## src/rtl/irrigation_scheduler.sv

```systemverilog
// Multi-zone irrigation scheduler: round-robin grants one dry zone at a time from a shared
// water box, runs its valve for a bounded time, then enforces a cooldown before the next grant.
module irrigation_scheduler #(
  parameter int N_ZONES     = 4,
  parameter int RUN_CYCLES  = 16,
  parameter int COOL_CYCLES = 4
) (
  input  logic                       clk,
  input  logic                       rst_n,
  input  logic                       enable,
  input  logic                       air_umidity,
  input  logic                       temperature,
  input  logic [N_ZONES-1:0]         soil_umidity,
  input  logic [1:0]                 water_box,
  output logic [N_ZONES-1:0]         sprinkler,
  output logic [N_ZONES-1:0]         drip,
  output logic                       specific,
  output logic                       busy,
  output logic [$clog2(N_ZONES)-1:0] active_zone,
  output logic                       fault
);

  localparam int ZW      = $clog2(N_ZONES);
  localparam int CNT_MAX = (RUN_CYCLES > COOL_CYCLES) ? RUN_CYCLES : COOL_CYCLES;
  localparam int CW      = $clog2(CNT_MAX + 1);

  typedef enum logic [1:0] {
    S_IDLE,
    S_SELECT,
    S_RUN,
    S_COOL
  } state_e;

  state_e               state_q, state_d;
  logic [ZW-1:0]        rr_q, rr_d;
  logic [ZW-1:0]        zone_q, zone_d;
  logic                 meth_spr_q, meth_spr_d;
  logic [CW-1:0]        cnt_q, cnt_d;
  logic                 fault_q, fault_d;
  logic [N_ZONES-1:0]   spk_q, spk_d;
  logic [N_ZONES-1:0]   drip_q, drip_d;
  logic                 specific_q;

  logic                 w_empty, w_reduced, w_full;
  logic [N_ZONES-1:0]   dry;
  logic                 any_dry;
  logic                 pick_found;
  logic [ZW-1:0]        pick_zone;
  logic [ZW-1:0]        cand;
  int                   pick_idx;
  logic [ZW-1:0]        rr_after;
  logic [N_ZONES-1:0]   onehot;
  logic                 method_spr;
  logic                 run_stop;

  assign w_empty    = (water_box == 2'b00);
  assign w_reduced  = (water_box == 2'b10) || (water_box == 2'b01);
  assign w_full     = (water_box == 2'b11);
  assign dry        = ~soil_umidity;
  assign any_dry    = |dry;
  assign method_spr = ~air_umidity | (~temperature & w_reduced);
  assign rr_after   = (zone_q == ZW'(N_ZONES - 1)) ? '0 : zone_q + ZW'(1);
  assign run_stop   = soil_umidity[zone_q] | ~enable | w_empty;

  // Scan from the highest offset down so the dry zone closest to the pointer wins last.
  always_comb begin
    pick_found = 1'b0;
    pick_zone  = '0;
    pick_idx   = 0;
    cand       = '0;
    for (int i = N_ZONES - 1; i >= 0; i--) begin
      pick_idx = int'(rr_q) + i;
      if (pick_idx >= N_ZONES) pick_idx = pick_idx - N_ZONES;
      cand = ZW'(pick_idx);
      if (dry[cand]) begin
        pick_found = 1'b1;
        pick_zone  = cand;
      end
    end
  end

  always_comb begin
    onehot            = '0;
    onehot[pick_zone] = 1'b1;
  end

  // NOTE: every always_comb output gets a default first, so no path leaves a latch behind.
  always_comb begin
    state_d    = state_q;
    rr_d       = rr_q;
    zone_d     = zone_q;
    meth_spr_d = meth_spr_q;
    cnt_d      = cnt_q;
    fault_d    = fault_q;
    spk_d      = spk_q;
    drip_d     = drip_q;

    unique case (state_q)
      S_IDLE: begin
        if (w_full) fault_d = 1'b0;
        if (enable && !w_empty && any_dry && (!fault_q || w_full)) state_d = S_SELECT;
      end

      S_SELECT: begin
        if (enable && !w_empty && pick_found) begin
          zone_d     = pick_zone;
          meth_spr_d = method_spr;
          cnt_d      = CW'(RUN_CYCLES - 1);
          spk_d      = method_spr ? onehot : '0;
          drip_d     = method_spr ? '0 : onehot;
          state_d    = S_RUN;
        end else begin
          state_d = S_IDLE;
        end
      end

      S_RUN: begin
        if (run_stop || (cnt_q == '0)) begin
          state_d = S_COOL;
          spk_d   = '0;
          drip_d  = '0;
          rr_d    = rr_after;
          cnt_d   = CW'(COOL_CYCLES - 1);
          if (w_empty) fault_d = 1'b1;
        end else begin
          cnt_d = cnt_q - CW'(1);
        end
      end

      S_COOL: begin
        if (cnt_q == '0) state_d = S_IDLE;
        else             cnt_d   = cnt_q - CW'(1);
      end

      default: state_d = S_IDLE;
    endcase
  end

  // NOTE: state registers use non-blocking assignments so every flop samples pre-edge values.
  always_ff @(posedge clk) begin
    if (!rst_n) begin
      state_q    <= S_IDLE;
      rr_q       <= '0;
      zone_q     <= '0;
      meth_spr_q <= 1'b0;
      cnt_q      <= '0;
      fault_q    <= 1'b0;
      spk_q      <= '0;
      drip_q     <= '0;
      specific_q <= 1'b0;
    end else begin
      state_q    <= state_d;
      rr_q       <= rr_d;
      zone_q     <= zone_d;
      meth_spr_q <= meth_spr_d;
      cnt_q      <= cnt_d;
      fault_q    <= fault_d;
      spk_q      <= spk_d;
      drip_q     <= drip_d;
      specific_q <= air_umidity & ~temperature;
    end
  end

  assign sprinkler   = spk_q;
  assign drip        = drip_q;
  assign specific    = specific_q;
  assign busy        = (state_q != S_IDLE);
  assign active_zone = zone_q;
  assign fault       = fault_q;

endmodule
```

## config.mk

```make
export PLATFORM = asap7
export DESIGN_NAME = irrigation_scheduler
export DESIGN_NICKNAME = d
export VERILOG_FILES = /design/src/rtl/irrigation_scheduler.sv
export SDC_FILE = /design/constraint.sdc
export NUM_CORES = 1
export LEC_CHECK = 0
export BUFFER_PORTS_ARGS = -buffer_cell BUFx2_ASAP7_75t_R
export CORE_ASPECT_RATIO = 1.4
export CORE_UTILIZATION = 50
export CORNER = BC
export DETAILED_ROUTE_END_ITERATION = 12
export GPL_ROUTABILITY_DRIVEN = 0
export PLACE_DENSITY_LB_ADDON = 0.1
export SLEW_MARGIN = 25
export SYNTH_ARGS = -nofsm -noshare
export SYNTH_HDL_FRONTEND = slang
export SYNTH_SLANG_ARGS = --single-unit
```

## constraint.sdc

```tcl
# times in ps, capacitances in fF
create_clock -name clk -period 200 [get_ports clk]
set_clock_uncertainty 5 [all_clocks]
set_input_delay 50 -clock clk [delete_from_list [all_inputs] [get_ports clk]]
set_output_delay 50 -clock clk [all_outputs]
set_load 3 [all_outputs]
```

## asap7_excerpts/config.mk

```make
# From asap7/config.mk (excerpt)
# The design's config.mk overrides what is set with ?=.
export DONT_USE_CELLS          = *x1p*_ASAP7* *xp*_ASAP7*
export DONT_USE_CELLS          += SDF* ICG*
export IO_PLACER_H             ?= M4
export IO_PLACER_V             ?= M5
export PLACE_DENSITY ?= 0.60
export MIN_ROUTING_LAYER       ?= M2
export MIN_CLK_ROUTING_LAYER   ?= M4
export MAX_ROUTING_LAYER       ?= M7
```

## asap7_excerpts/tech.lef

```lef
# From asap7/lef/asap7_tech_1x_201209.lef (excerpt)
LAYER M1
  TYPE ROUTING ;
  DIRECTION VERTICAL ;
  PITCH 0.036 ;
  WIDTH 0.018 ;
END M1
LAYER M2
  TYPE ROUTING ;
  DIRECTION HORIZONTAL ;
  WIDTH 0.018 ;
  PITCH 0.045 0.036 ;
END M2
LAYER M3
  TYPE ROUTING ;
  DIRECTION VERTICAL ;
  PITCH 0.036 ;
  WIDTH 0.018 ;
END M3
LAYER M4
  TYPE ROUTING ;
  DIRECTION HORIZONTAL ;
  PITCH 0.048 ;
  WIDTH 0.024 ;
END M4
LAYER M5
  TYPE ROUTING ;
  DIRECTION VERTICAL ;
  PITCH 0.048 ;
  WIDTH 0.024 ;
END M5
LAYER M6
  TYPE ROUTING ;
  DIRECTION HORIZONTAL ;
  PITCH 0.064 ;
  WIDTH 0.032 ;
END M6
LAYER M7
  TYPE ROUTING ;
  DIRECTION VERTICAL ;
  PITCH 0.064 ;
  WIDTH 0.032 ;
  TYPE ROUTING ;
  DIRECTION VERTICAL ;
END M7
# From asap7/lef/asap7sc7p5t_28_R_1x_220121a.lef (excerpt)
SITE asap7sc7p5t
  CLASS CORE ;
  SIZE 0.054 BY 0.270 ;
END asap7sc7p5t
```

## asap7_excerpts/setRC.tcl

```tcl
# From asap7/setRC.tcl (excerpt)
# kohm/um and fF/um, for estimates until the routed wires are extracted.
set_layer_rc -layer M2 -resistance 4.62311E-02 -capacitance 1.84542E-01
set_layer_rc -layer M3 -resistance 3.63251E-02 -capacitance 1.53955E-01
set_layer_rc -layer M4 -resistance 2.03083E-02 -capacitance 1.89434E-01
set_layer_rc -layer M5 -resistance 1.93005E-02 -capacitance 1.71593E-01
set_layer_rc -layer M6 -resistance 1.18619E-02 -capacitance 1.76146E-01
set_layer_rc -layer M7 -resistance 1.25311E-02 -capacitance 1.47030E-01
set_wire_rc -signal -resistance 3.23151E-02 -capacitance 1.73323E-01
set_wire_rc -clock -resistance 5.13971E-02 -capacitance 1.44549E-01
```

## asap7_excerpts/cells.lib

```liberty
/* An excerpt, not the whole library; the values are those that the flow read. Cells: for some kinds
   of gate, the type with the most instances after synthesis (run 1). Some cells of the worst setup
   path after synthesis (run 1) are included. Delay tables are given for some arcs of that path.
   Where several tables fit an arc's edges, the slowest sets its delay; tables that set no delay on
   this path are left out. The other tables are samples, cut to their first index points. Units and
   nominal conditions, the same in each file, are given once. Everything else is left out. */
/* asap7/lib/NLDM/asap7sc7p5t_AO_RVT_FF_nldm_211120.lib.gz */
library (asap7sc7p5t_AO_RVT_FF_nldm_211120) {
  delay_model : table_lookup;
  capacitive_load_unit (1,ff);
  leakage_power_unit : "1pW";
  time_unit : "1ps";
  voltage_unit : "1V";
  nom_temperature : 0;
  nom_voltage : 0.77;
  operating_conditions (PVT_0P77V_0C) {
    process : 1;
    temperature : 0;
    voltage : 0.77;
  }
  lu_table_template (delay_template_7x7_x1) {
    variable_1 : input_net_transition;
    variable_2 : total_output_net_capacitance;
  }
  cell (AO32x1_ASAP7_75t_R) {
    area : 0.11664;
    pin (Y) {
      direction : output;
      function : "(A1 * A2 * A3) + (B1 * B2)";
      timing () {
        related_pin : "B1";
        timing_sense : positive_unate;
        timing_type : combinational;
        when : "(A1 * A2 * !A3 * B2)";
        cell_rise (delay_template_7x7_x1) {
          index_1 ("5, 10, 20, 40, 80, 160, 320");
          index_2 ("0.72, 1.44, 2.88, 5.76, 11.52, 23.04, 46.08");
          values ( \
            "16.8329, 19.613, 24.254, 32.4048, 47.7453, 77.9582, 138.234", \
            "18.3232, 21.0975, 25.7432, 33.883, 49.1919, 79.4527, 139.728", \
            "20.9916, 23.7609, 28.403, 36.5695, 51.9224, 82.1477, 142.43", \
            "25.0875, 27.9222, 32.6875, 40.9668, 56.3739, 86.591, 146.889", \
            "30.5432, 33.4858, 38.3202, 46.7112, 62.3064, 92.6008, 152.949", \
            "37.4331, 40.6787, 45.7846, 54.3027, 69.8692, 100.239, 161.05", \
            "45.7148, 49.4236, 55.0615, 64.0474, 79.7327, 110.122, 170.542" \
          );
        }
      }
    }
    pin (A1) {
      direction : input;
      capacitance : 0.555933;
      rise_capacitance : 0.551033;
      fall_capacitance : 0.555933;
    }
    pin (A2) {
      direction : input;
      capacitance : 0.469737;
      rise_capacitance : 0.469737;
      fall_capacitance : 0.466388;
    }
    pin (A3) {
      direction : input;
      capacitance : 0.517448;
      rise_capacitance : 0.517448;
      fall_capacitance : 0.513832;
    }
    pin (B1) {
      direction : input;
      capacitance : 0.485909;
      rise_capacitance : 0.485159;
      fall_capacitance : 0.485909;
    }
    pin (B2) {
      direction : input;
      capacitance : 0.443089;
      rise_capacitance : 0.443089;
      fall_capacitance : 0.437955;
    }
  }
}
/* asap7/lib/NLDM/asap7sc7p5t_INVBUF_RVT_FF_nldm_220122.lib.gz */
library (asap7sc7p5t_INVBUF_RVT_FF_nldm_211120) {
  cell (INVx1_ASAP7_75t_R) {
    area : 0.04374;
    leakage_power () {
      value : 32.6162;
    }
    pin (Y) {
      direction : output;
      function : "!A";
    }
    pin (A) {
      direction : input;
      capacitance : 0.683716;
      rise_capacitance : 0.683678;
      fall_capacitance : 0.683716;
    }
  }
}
/* asap7/lib/NLDM/asap7sc7p5t_OA_RVT_FF_nldm_211120.lib.gz */
library (asap7sc7p5t_OA_RVT_FF_nldm_211120) {
  cell (OA211x2_ASAP7_75t_R) {
    area : 0.11664;
    leakage_power () {
      value : 109.87;
    }
    pin (Y) {
      direction : output;
      function : "(A1 * B * C) + (A2 * B * C)";
    }
    pin (A1) {
      direction : input;
      capacitance : 0.541166;
      rise_capacitance : 0.536639;
      fall_capacitance : 0.541166;
    }
    pin (A2) {
      direction : input;
      capacitance : 0.570419;
      rise_capacitance : 0.570067;
      fall_capacitance : 0.570419;
    }
    pin (B) {
      direction : input;
      capacitance : 0.437017;
      rise_capacitance : 0.437017;
      fall_capacitance : 0.430291;
    }
    pin (C) {
      direction : input;
      capacitance : 0.447261;
      rise_capacitance : 0.447261;
      fall_capacitance : 0.439142;
    }
  }
}
/* asap7/lib/NLDM/asap7sc7p5t_SIMPLE_RVT_FF_nldm_211120.lib.gz */
library (asap7sc7p5t_SIMPLE_RVT_FF_nldm_250407) {
  lu_table_template (delay_template_7x7) {
    variable_1 : input_net_transition;
    variable_2 : total_output_net_capacitance;
  }
  cell (AND3x1_ASAP7_75t_R) {
    area : 0.08748;
    pin (Y) {
      direction : output;
      function : "(A * B * C)";
      timing () {
        related_pin : "C";
        timing_sense : positive_unate;
        timing_type : combinational;
        cell_rise (delay_template_7x7) {
          index_1 ("5, 10, 20, 40, 80, 160, 320");
          index_2 ("0.72, 1.44, 2.88, 5.76, 11.52, 23.04, 46.08");
          values ( \
            "17.1344, 19.7394, 24.1915, 32.1907, 47.435, 77.6336, 137.918", \
            "17.804, 20.4043, 24.8589, 32.8505, 48.1122, 78.3154, 138.603", \
            "19.0026, 21.6116, 26.0782, 34.0846, 49.3432, 79.5548, 139.834", \
            "20.7297, 23.4116, 27.9541, 36.0842, 51.4143, 81.6178, 141.896", \
            "23.4045, 26.1564, 30.7353, 38.9204, 54.353, 84.6764, 144.965", \
            "27.0181, 29.9648, 34.7576, 43.1155, 58.604, 88.9535, 149.403", \
            "31.4445, 34.7351, 39.9432, 48.6956, 64.5387, 95.1238, 155.654" \
          );
        }
      }
    }
    pin (A) {
      direction : input;
      capacitance : 0.653322;
      rise_capacitance : 0.652422;
      fall_capacitance : 0.653322;
    }
    pin (B) {
      direction : input;
      capacitance : 0.612447;
      rise_capacitance : 0.612447;
      fall_capacitance : 0.601276;
    }
    pin (C) {
      direction : input;
      capacitance : 0.645417;
      rise_capacitance : 0.645417;
      fall_capacitance : 0.633478;
    }
  }
  cell (NAND2x1_ASAP7_75t_R) {
    area : 0.08748;
    cell_leakage_power : 73.0228;
    leakage_power () {
      value : 73.0228;
    }
    pin (Y) {
      direction : output;
      function : "(!A) + (!B)";
    }
    pin (A) {
      direction : input;
      capacitance : 1.07898;
      rise_capacitance : 1.07898;
      fall_capacitance : 1.04531;
    }
    pin (B) {
      direction : input;
      capacitance : 1.08055;
      rise_capacitance : 1.07894;
      fall_capacitance : 1.08055;
    }
  }
  cell (OR4x1_ASAP7_75t_R) {
    area : 0.10206;
    pin (Y) {
      direction : output;
      function : "(A) + (B) + (C) + (D)";
      timing () {
        related_pin : "C";
        timing_sense : positive_unate;
        timing_type : combinational;
        cell_fall (delay_template_7x7) {
          index_1 ("5, 10, 20, 40, 80, 160, 320");
          index_2 ("0.72, 1.44, 2.88, 5.76, 11.52, 23.04, 46.08");
          values ( \
            "25.011, 27.8934, 32.5978, 40.5182, 54.6336, 81.568, 134.871", \
            "25.9044, 28.7735, 33.4832, 41.4054, 55.5268, 82.4623, 135.765", \
            "27.6714, 30.5369, 35.2469, 43.1719, 57.2928, 84.2386, 137.544", \
            "30.6466, 33.6204, 38.3894, 46.3987, 60.5524, 87.5018, 140.802", \
            "35.292, 38.3431, 43.2666, 51.441, 65.8672, 92.9728, 146.29", \
            "43.4682, 46.7068, 51.8352, 60.2463, 74.8031, 102.075, 155.58", \
            "58.0273, 61.5575, 67.1063, 75.9418, 90.8791, 118.162, 171.656" \
          );
        }
      }
    }
    pin (A) {
      direction : input;
      capacitance : 0.65693;
      rise_capacitance : 0.65693;
      fall_capacitance : 0.65538;
    }
    pin (B) {
      direction : input;
      capacitance : 0.613645;
      rise_capacitance : 0.602144;
      fall_capacitance : 0.613645;
    }
    pin (C) {
      direction : input;
      capacitance : 0.612334;
      rise_capacitance : 0.599666;
      fall_capacitance : 0.612334;
    }
    pin (D) {
      direction : input;
      capacitance : 0.630443;
      rise_capacitance : 0.61667;
      fall_capacitance : 0.630443;
    }
  }
}
/* asap7/lib/NLDM/asap7sc7p5t_SEQ_RVT_FF_nldm_220123.lib */
library (asap7sc7p5t_SEQ_RVT_FF_nldm_220123) {
  power_lut_template (passive_power_template_7x1) {
    variable_1 : input_transition_time;
  }
  cell (DFFHQNx1_ASAP7_75t_R) {
    area : 0.2916;
    leakage_power () {
      value : 150.698;
    }
    pin (QN) {
      direction : output;
      function : "IQN";
    }
    pin (CLK) {
      direction : input;
      capacitance : 0.52201;
      rise_capacitance : 0.517449;
      fall_capacitance : 0.52201;
      internal_power () {
        when : "(!D * !QN)";
        fall_power (passive_power_template_7x1) {
          index_1 ("5, 10, 20");
          values ( \
            "0.729938, 0.724046, 0.718802" \
          );
        }
      }
    }
    pin (D) {
      direction : input;
      capacitance : 0.62135;
      rise_capacitance : 0.62135;
      fall_capacitance : 0.619256;
    }
    ff (IQN,IQNN) {
      clocked_on : "CLK";
      next_state : "!D";
    }
  }
}
```

Use of the excerpt's cells after synthesis (run 1)
Instances and area
  DFFHQNx1: count 21, total area 6.124 um^2
  INVx1: count 21, total area 0.919 um^2
  OA211x2: count 11, total area 1.283 um^2
  NAND2x1: count 9, total area 0.787 um^2
  AO32x1: count 8, total area 0.933 um^2
  AND3x1: count 6, total area 0.525 um^2
  OR4x1: count 2, total area 0.204 um^2
  types not in the excerpt (25): count 66, total area 7.538 um^2
  total: count 144, total area 18.312 um^2

Cell delays on the worst setup path before layout (run 1)
OpenSTA, ideal clock, no wires.
Launch
  path type: input -> register
  arrival at the input port: 50.0 ps
Arcs
  BUFx6f: timing arc A to Y, transitions fall to fall, slew at the input 0.0 ps, fanout 6, output load 6.02 fF, arc delay 11.7 ps
  AND4x2: timing arc B to Y, transitions fall to fall, slew at the input 8.5 ps, fanout 3, output load 2.33 fF, arc delay 15.2 ps
  OR4x1: timing arc C to Y, transitions fall to fall, slew at the input 8.9 ps, fanout 1, output load 1.33 fF, arc delay 28.1 ps
  BUFx6f: timing arc A to Y, transitions fall to fall, slew at the input 13.1 ps, fanout 9, output load 8.02 fF, arc delay 17.0 ps
  NOR2x1: timing arc A to Y, transitions fall to rise, slew at the input 10.3 ps, fanout 2, output load 1.29 fF, arc delay 9.7 ps
  AND3x1: timing arc C to Y, transitions rise to rise, slew at the input 11.6 ps, fanout 2, output load 0.97 fF, arc delay 18.9 ps
  AO32x1: timing arc B1 to Y, transitions rise to rise, slew at the input 10.8 ps, fanout 1, output load 0.62 fF, arc delay 18.2 ps
End of the path
  arrival time: 168.9 ps
  required time: 179.6 ps
  path slack: 10.8 ps

==> flow_summary.toml, run 1 <==
[placement]
placed_area_um2 = 21.72
post-place-ws_ps = 1.629
hpwl_um = 296.4
numPortBuffers = 23

[timing]
hold_slack_ps = 19.17
tightest_slew_ps = 54.69
final-hold-violation-count = 0
final_max_slew_viol_count = 0
fin_ws_ps = 12.78
fmax_ghz = 5.341
setup_viol = 0
rsz0062_at_grt = "no"
min_period_ps = 187.2
fin_crit_sh_pct = 93.61
finalSetupTns_ps = 0
relSlewSlack_pct = 82.91

[route]
m3_length_um = 204
drt_iter0_drc = 29
vias_per_cell = 6.009
drc_errors = 0
routed_wl_um = 350
wl_per_cell_um = 1.528
num_vias = 1376
wl_m4_um = 16
drt-pass1-iter-count = 3
wl_m2_um = 115
ant_nets = 0

[setup_path]
crit_slowest_cell = "DFFHQNx1"
worstPathMaxFanout = 8
crit_required_ps = 222
endpoint_kind = "flip-flop"
crit_chain = "NAND2x1 -> OA211x2 -> OA21x2 -> OA21x2 -> AO32x1"
worstPathArrival_ps = 209
cp_common_cell = "OA21x2"
reg2reg_setup_slack_ps = 13
reg2reg_to = "drip[3]"
reg2regPathDepth = 5
slowest_delay_ps = 58
critical_path_class = "reg -> reg"
worstSetupStartpointType = "flip-flop"
r2r_start = "active_zone[1]"

[logic_synthesis]
ys_dominant_reg_cell = "DFFHQNx1"
ys_ff_latch = 21
synth_area_um2 = 18.31
ys_async_sr_fraction_pct = 0
syn_nets = 155
synth_cells = 144
synth_cell_types = 32
ys_seq_area_share_pct = 33.44
avgSynthCellArea_um2 = 0.1272
yosys_warnings = 1

[min_path]
holdCritStartpoint = "air_umidity"
whs_path_depth = 2
holdPathEnd = "specific"
hold_class = "in -> reg"

[clock_tree]
postCtsSetupBuffers = 0
cts_buffers = 3
cts.htree.levels = 1
cts-resized-gates = 0
hold_buffers = 0
clock_sinks = 21
tritoncts = "built"
clk_latency_ps = 35
cts_buffer_depth = 2
cts-root-buf = "BUFx2"
clkTransAtPathRegs_ps = 27

[global_routing]
first_global_vias = 1424
grt_max_degree = 14
grt_overflow = 0
grt_first_pass_wirelength_um = 595
grt_usage_pct = 6.997

[power]
seqPwrFrac_pct = 44.2
power_frac_clock_pct = 25.7
sw_frac_of_total_pct = 29.92
max-vdd-ir-drop_v = 0.006679
switchingPower_uw = 121.3
power_frac_comb_pct = 30.1
power.density_nw_per_um2 = 18270
leakagePower_nw = 13.67
p_int_uw = 284.0

[floorplan]
io_pins = 24
fp.dieH_um = 9.160
start_util_pct = 51.39
rows = 26
fp.coreArea_um2 = 35.63
die_w_um = 7.114
die-area_um2 = 65.16

[flow_run]
cap_violations = 0

[final_layout]
area_growth_syn_to_layout_pct = 21.10
drive_gt1_share_pct = 42.37
register_area_um2 = 6.124
nNetsFinal = 189
diodes = 0
finalInstanceArea_um2 = 22.18
multiInputGateArea_um2 = 9.958
layout_common_cells = "26 x BUFx2, 21 x INVx1, 21 x DFFHQNx1, 16 x BUFx3, 11 x OA211x2"
fillers = 221
layout_commonest_cell = "BUFx2"
final_util_pct = 62.23

[outcome]
status = "finished, final reports clean"
-- cells in the mapped netlist (3+ instances only) --
master	instances	share of area (%)
BUFx6f	5	4.0
NOR2x1	6	2.9
AOI21x1	3	1.9
AOI211x1	3	2.9
AND2x2	5	2.4
AO21x1	4	1.9
INVx1	21	5.0
OA21x2	5	2.8
AND3x1	6	2.9
OAI21x1	7	4.5
OA211x2	11	7.0
NAND2x1	9	4.3
AO32x1	8	5.1
OR3x1	3	1.4
BUFx2	3	1.2
OR2x2	3	1.4
DFFHQNx1	21	33
-- metrics by stage --
stage	std cells	power (mW)
finish	229	0.4053
global route	229	0.4161
CTS	229	0.4072
detailed placement	225	0.3076
global placement	225	0.3063
floorplan	144	0.2826
-- how the worst max path moves through the flow --
stage	start	end	slack, ps
floorplan	soil_umidity[0]	sprinkler[3]	11
global placement	soil_umidity[3]	sprinkler[3]	3
detailed placement	soil_umidity[3]	sprinkler[1]	2
CTS	active_zone[1]	sprinkler[2]	13
global route	active_zone[1]	drip[1]	6
finish	active_zone[1]	drip[3]	13
-- registers in the layout, summed over array words and instances, names as in the netlist --
signal and flops:
active_zone 2, rr_q 2, sprinkler 4, specific 1
state_q 2, fault 1, drip 4, cnt_q 5
-- layer usage --
layer,global-route usage [%],share of wire [%]
M7,0,0
M5,2.381,3.7
M2,12.29,33
M6,0,0
M4,1.488,4.6
M3,16.85,58
-- final cells by class --
cell class	count	share of cell area (%)
clock buffer	4	2.038
inverter	23	4.734
multi-input combinational	90	44.90
sequential	21	27.61
tap	52	6.838
timing repair buffer	39	13.87
-- cell families after synthesis --
logic type                count (synthesis)  synth area share [%]
AOI/OAI and AO/OA                        47                 30.97
and+or+nand+nor                          40                 20.78
buffers and inverters                    33                 12.18
DFF                                      21                 33.44
xor gates and xnor gates                  3                 2.627
-- critical path: cells and delay by family (launching register included) --
family           cells  cell delay [ps]
AND/OR/NAND/NOR      1               17
AO/OA/AOI/OAI        4               97
flip-flops           1               58
-- power groups by stage --
stage / Clock (mW) / Combinational (mW) / Sequential (mW)
final: 0.104 / 0.122 / 0.179
after CTS: 0.106 / 0.122 / 0.179
after floorplan: 0 / 0.0977 / 0.185
after global routing: 0.109 / 0.127 / 0.180
after detailed placement: 0 / 0.122 / 0.186
after global placement: 0 / 0.121 / 0.186
Power figures use the tool's default switching activity.
==> run 2: changes to the inputs <==
==> constraint.sdc (replaced) <==
# times in ps, capacitances in fF
create_clock -name clk -period 180 [get_ports clk]
set_clock_uncertainty 5 [all_clocks]
set_input_delay 45 -clock clk [delete_from_list [all_inputs] [get_ports clk]]
set_output_delay 45 -clock clk [all_outputs]
set_load 3 [all_outputs]
==> run 2 against run 1 <==
Die area is the same. Final cell count grew 7.0%. Setup slack lost 8.8 ps. Critical path type is now reg -> out. Via count grew 3.7%. Flip-flop and latch count is the same. Hold slack lost 6.0 ps. Critical endpoint is now active_zone[1]. Design area grew 8.0%. Combinational power grew 27%. Clock power grew 12%.
==> flow_summary.toml, run 2 (synthesis results as in run 1) <==
[outcome]
status = "finished, final reports clean"

[setup_path]
crit_slowest_cell = "DFFHQNx2"
worstSetupStartpointType = "flip-flop"
worstPathMaxFanout = 5
endpoint_kind = "primary output"
crit_required_ps = 130
crit_chain = "BUFx6f -> INVx3 -> BUFx6f"
critical_path_class = "reg -> out"
worstPathArrival_ps = 126
slowest_delay_ps = 56
cp_common_cell = "BUFx6f"

[clock_tree]
clk_latency_ps = 35
hold_buffers = 0
clock_sinks = 21
cts.htree.levels = 1
cts_buffers = 3
clkTransAtPathRegs_ps = 27
cts-root-buf = "BUFx2"
tritoncts = "built"
cts_buffer_depth = 2

[floorplan]
fp.coreArea_um2 = 35.63
die-area_um2 = 65.16
rows = 26
io_pins = 24
fp.dieH_um = 9.160
die_w_um = 7.114
start_util_pct = 51.39

[global_routing]
first_global_vias = 1406
grt_max_degree = 14
grt_usage_pct = 7.164
grt_first_pass_wirelength_um = 603
grt_overflow = 0

[final_layout]
regMostFlops = "cnt_q"
fillers = 214
layout_commonest_cell = "BUFx3"
register_area_um2 = 6.153
nNetsFinal = 205
diodes = 0
fin_cells = 245
multiInputGateArea_um2 = 10.07
largest_reg_flops = 5
drive_gt1_share_pct = 49.74
layout_common_cells = "30 x BUFx3, 25 x BUFx2, 20 x INVx1, 19 x DFFHQNx1, 11 x OA211x2"
area_growth_syn_to_layout_pct = 30.74

[timing]
min_period_ps = 176.0
final-hold-violation-count = 0
tightest_slew_ps = 48.41
fin_crit_sh_pct = 97.78
finalSetupTns_ps = 0
rsz0062_at_grt = "no"
fmax_ghz = 5.682
hold_slack_ps = 13.12
relSlewSlack_pct = 84.87
final_max_slew_viol_count = 0
setup_viol = 0

[route]
vias_per_cell = 5.824
drt-pass1-iter-count = 2
wl_per_cell_um = 1.469
routed_wl_um = 360
ant_nets = 0
num_vias = 1427
drt_iter0_drc = 20
drc_errors = 0

[min_path]
hold_class = "in -> reg"

[power]
leakagePower_nw = 15.80
max-vdd-ir-drop_v = 0.007691
power.density_nw_per_um2 = 19620
total_power_uw = 469.8

[placement]
numPortBuffers = 23
placed_cells = 237
hpwl_um = 304.1

[flow_run]
cap_violations = 0
run 2: changes by cell type in the layout (fill, tap and decap cells not counted), sizes merged:
| cell | before | now |
|---|---|---|
| BUF | 43 | 59 |
run 2: final cells by class:
| class | instances | area share (%) |
|---|---|---|
| inverter | 23 | 4.507 |
| tap | 52 | 6.334 |
| timing repair buffer | 55 | 19.49 |
| multi-input combinational | 90 | 42.08 |
| sequential | 21 | 25.70 |
| clock buffer | 4 | 1.888 |
run 2: power by group:
group          switching (mW)  internal [mW]
clock network          0.0557         0.0603
logic                  0.0759         0.0790
registers             0.00782          0.191
run 2: worst paths after layout:
kind / slack (ps) / startpoint / depth (start not counted) / to
hold / removal: 13 / air_umidity / 2 / specific
setup / recovery: 4 / active_zone[1] / 3 / active_zone[1]
hold reg to reg: 42 / sprinkler[0] / 2 / sprinkler[0]
setup reg to reg: 5 / active_zone[1] / 6 / cnt_q[1]
run 2: what timing repair did:
action / CTS / global route
setup buffers: 1 / 3
pin swaps: 0 / 3
endpoints found under the setup margin: 1 / 11
gates resized for setup: 3 / 3
hold endpoints to repair: 0 / 0
run 2: per-layer routing:
| layer | vias up | wire [um] | global-route usage, % |
|---|---|---|---|
| M7 | - | 0 | 0 |
| M6 | 0 | 0 | 0 |
| M5 | 0 | 18 | 2.882 |
| M4 | 22 | 11 | 1.294 |
| M3 | 46 | 212 | 17.13 |
| M2 | 755 | 117 | 12.54 |
| M1 | 604 | - | - |
run 2: critical path, delay by kind of cell, from the launching register on:
| family | cells | cell delay [ps] |
|---|---|---|
| buffers and inverters | 3 | 35 |
| flip-flops | 1 | 56 |
run 2: metrics by stage:
step | area [um2] | util [%] | worst slack, ps
global placement | 22.96 | 64.44 | -14.53
detailed placement | 22.96 | 64.44 | -16.34
floorplan | 18.56 | - | -0.9367
finish | 23.94 | 67.18 | 3.995
CTS | 23.59 | 66.20 | 0.5949
global route | 23.94 | 67.18 | 0.1845
==> run 3: changes to the inputs <==
==> constraint.sdc (replaced) <==
# times in ps, capacitances in fF
create_clock -name clk -period 180 [get_ports clk]
set_clock_uncertainty 5 [all_clocks]
set_input_delay 36 -clock clk [delete_from_list [all_inputs] [get_ports clk]]
set_output_delay 36 -clock clk [all_outputs]
set_load 3 [all_outputs]
==> run 3 against run 2 <==
Highest routed layer unchanged. Routed wire length fell by 2.8%. Count of clock-buffer cells in the layout did not move. Clock power barely moved. Power fell by 1.9%. Sequential power barely moved. Largest cell class unchanged. Via count fell by 0.70%. Flip-flop and latch count did not move. Hold slack got worse by 8.7 ps. Core utilization fell by 2.7 points. Setup slack improved by 1.7 ps. Fmax rose by 0.95%. Final cell count fell by 3.3%.
==> flow_summary.toml, run 3 (synthesis results as in run 1) <==
[outcome]
status = "finished, final reports clean"

[floorplan]
die_w_um = 7.114
start_util_pct = 51.39
rows = 26
fp.coreArea_um2 = 35.63
fp.dieH_um = 9.160
die-area_um2 = 65.16
io_pins = 24

[timing]
final-hold-violation-count = 0
fmax_ghz = 5.736
min_period_ps = 174.4
tightest_slew_ps = 43.41
rsz0062_at_grt = "no"
hold_slack_ps = 4.405
relSlewSlack_pct = 86.44
fin_crit_sh_pct = 96.86
setup_viol = 0
final_max_slew_viol_count = 0

[power]
power_frac_comb_pct = 31.5
seqPwrFrac_pct = 43.2
switchingPower_uw = 137.9
sw_frac_of_total_pct = 29.93
power_frac_clock_pct = 25.4
total_power_uw = 460.8
power.density_nw_per_um2 = 20070
leakagePower_nw = 14.64
max-vdd-ir-drop_v = 0.009322
p_int_uw = 322.9

[route]
wl_per_cell_um = 1.477
vias_per_cell = 5.979
routed_wl_um = 350
ant_nets = 0
m3_length_um = 202
drc_errors = 0
wl_m4_um = 14
drt_iter0_drc = 37
num_vias = 1417
drt-pass1-iter-count = 3
wl_m2_um = 115

[final_layout]
fin_cells = 237
area_growth_syn_to_layout_pct = 25.40
largest_reg_flops = 5
diodes = 0
regMostFlops = "cnt_q"
finalInstanceArea_um2 = 22.96
drive_gt1_share_pct = 45.95
nNetsFinal = 197
layout_commonest_cell = "BUFx2"
layout_common_cells = "26 x BUFx2, 23 x BUFx3, 21 x INVx1, 19 x DFFHQNx1, 11 x OA211x2"

[clock_tree]
tritoncts = "built"
cts_buffers = 3
postCtsSetupBuffers = 0
clock_sinks = 21
cts-resized-gates = 0
clk_latency_ps = 35
hold_buffers = 0
cts.htree.levels = 1
cts-root-buf = "BUFx2"
clkTransAtPathRegs_ps = 27
cts_buffer_depth = 2

[global_routing]
grt_usage_pct = 7.011
grt_overflow = 0
first_global_vias = 1380
grt_max_degree = 19
grt_first_pass_wirelength_um = 593

[setup_path]
critical_path_class = "reg -> reg"
worstSetupStartpointType = "flip-flop"
endpoint_kind = "flip-flop"
crit_chain = "NAND2x1 -> OA211x2 -> OA21x2 -> OA21x2 -> AO32x1"
slowest_delay_ps = 53
crit_start = "active_zone[1]"
cp_common_cell = "OA21x2"
worstPathArrival_ps = 197
crit_required_ps = 202
reg2regPathDepth = 5
crit_slowest_cell = "DFFHQNx2"
worstPathMaxFanout = 8
r2r_start = "active_zone[1]"

[placement]
hpwl_um = 292.3
placed_cells = 233
numPortBuffers = 23
placed_area_um2 = 22.50

[flow_run]
cap_violations = 0

[min_path]
hold_class = "in -> reg"
holdCritStartpoint = "air_umidity"
whs_path_depth = 2
run 3: cell count changes in the layout (fill, tap and decap cells not counted):
| cell | previous run | this run |
|---|---|---|
| BUFx6f | 3 | 1 |
| BUFx3 | 30 | 23 |
| NOR2x1 | 5 | 6 |
| BUFx2 | 25 | 26 |
| INVx3 | 2 | 1 |
| NAND2x2 | 2 | 1 |
| NOR2x2 | 1 | 0 |
| NAND2x1 | 8 | 9 |
| INVx1 | 20 | 21 |
run 3: worst paths after layout:
check                           slack [ps]       end
worst min-delay path                     4  specific
worst min register to register          42   drip[0]
worst max register to register           6   drip[3]
worst max-delay path                     6   drip[3]
run 3: worst max-delay path: cells and delay by family, from the launching register on:
kind,cells,cell delay (ps)
AO/OA/AOI/OAI,4,94
flip-flops,1,53
AND/OR/NAND/NOR,1,13
run 3: power groups by stage:
stage | clock [mW] | sequential, mW | combinational, mW
after floorplan | 0 | 0.206 | 0.109
after global placement | 0 | 0.206 | 0.143
after detailed placement | 0 | 0.206 | 0.145
after CTS | 0.118 | 0.199 | 0.145
after global routing | 0.123 | 0.200 | 0.151
final | 0.117 | 0.199 | 0.145
run 3: layout make-up:
cell class / count / area, um2
clock buffers: 4 / 0.4520
fillers: 212 / 12.67
inverters: 23 / 1.050
multi-input cells: 90 / 9.958
flip-flops and latches: 21 / 6.153
well taps: 52 / 1.516
repair buffers: 47 / 3.835
run 3: routing by layer:
layer | GRT usage [%] | vias to the layer above | part of all wire [%]
M2 | 12.79 | 763 | 33
M4 | 1.358 | 20 | 4.0
M6 | 0 | 0 | 0
M3 | 15.97 | 46 | 58
M7 | 0 | - | 0
M1 | - | 588 | -
M5 | 3.258 | 0 | 4.9
run 3: per-stage QoR:
step	setup slack (ps)	util (%)	TNS [ps]
final	5.649	64.44	0
after global routing	0.3894	64.44	0
after CTS	5.917	64.40	0
after detailed placement	-5.154	63.13	-22.65
after global placement	-3.006	63.13	-12.94
after floorplan	1.198	-	0
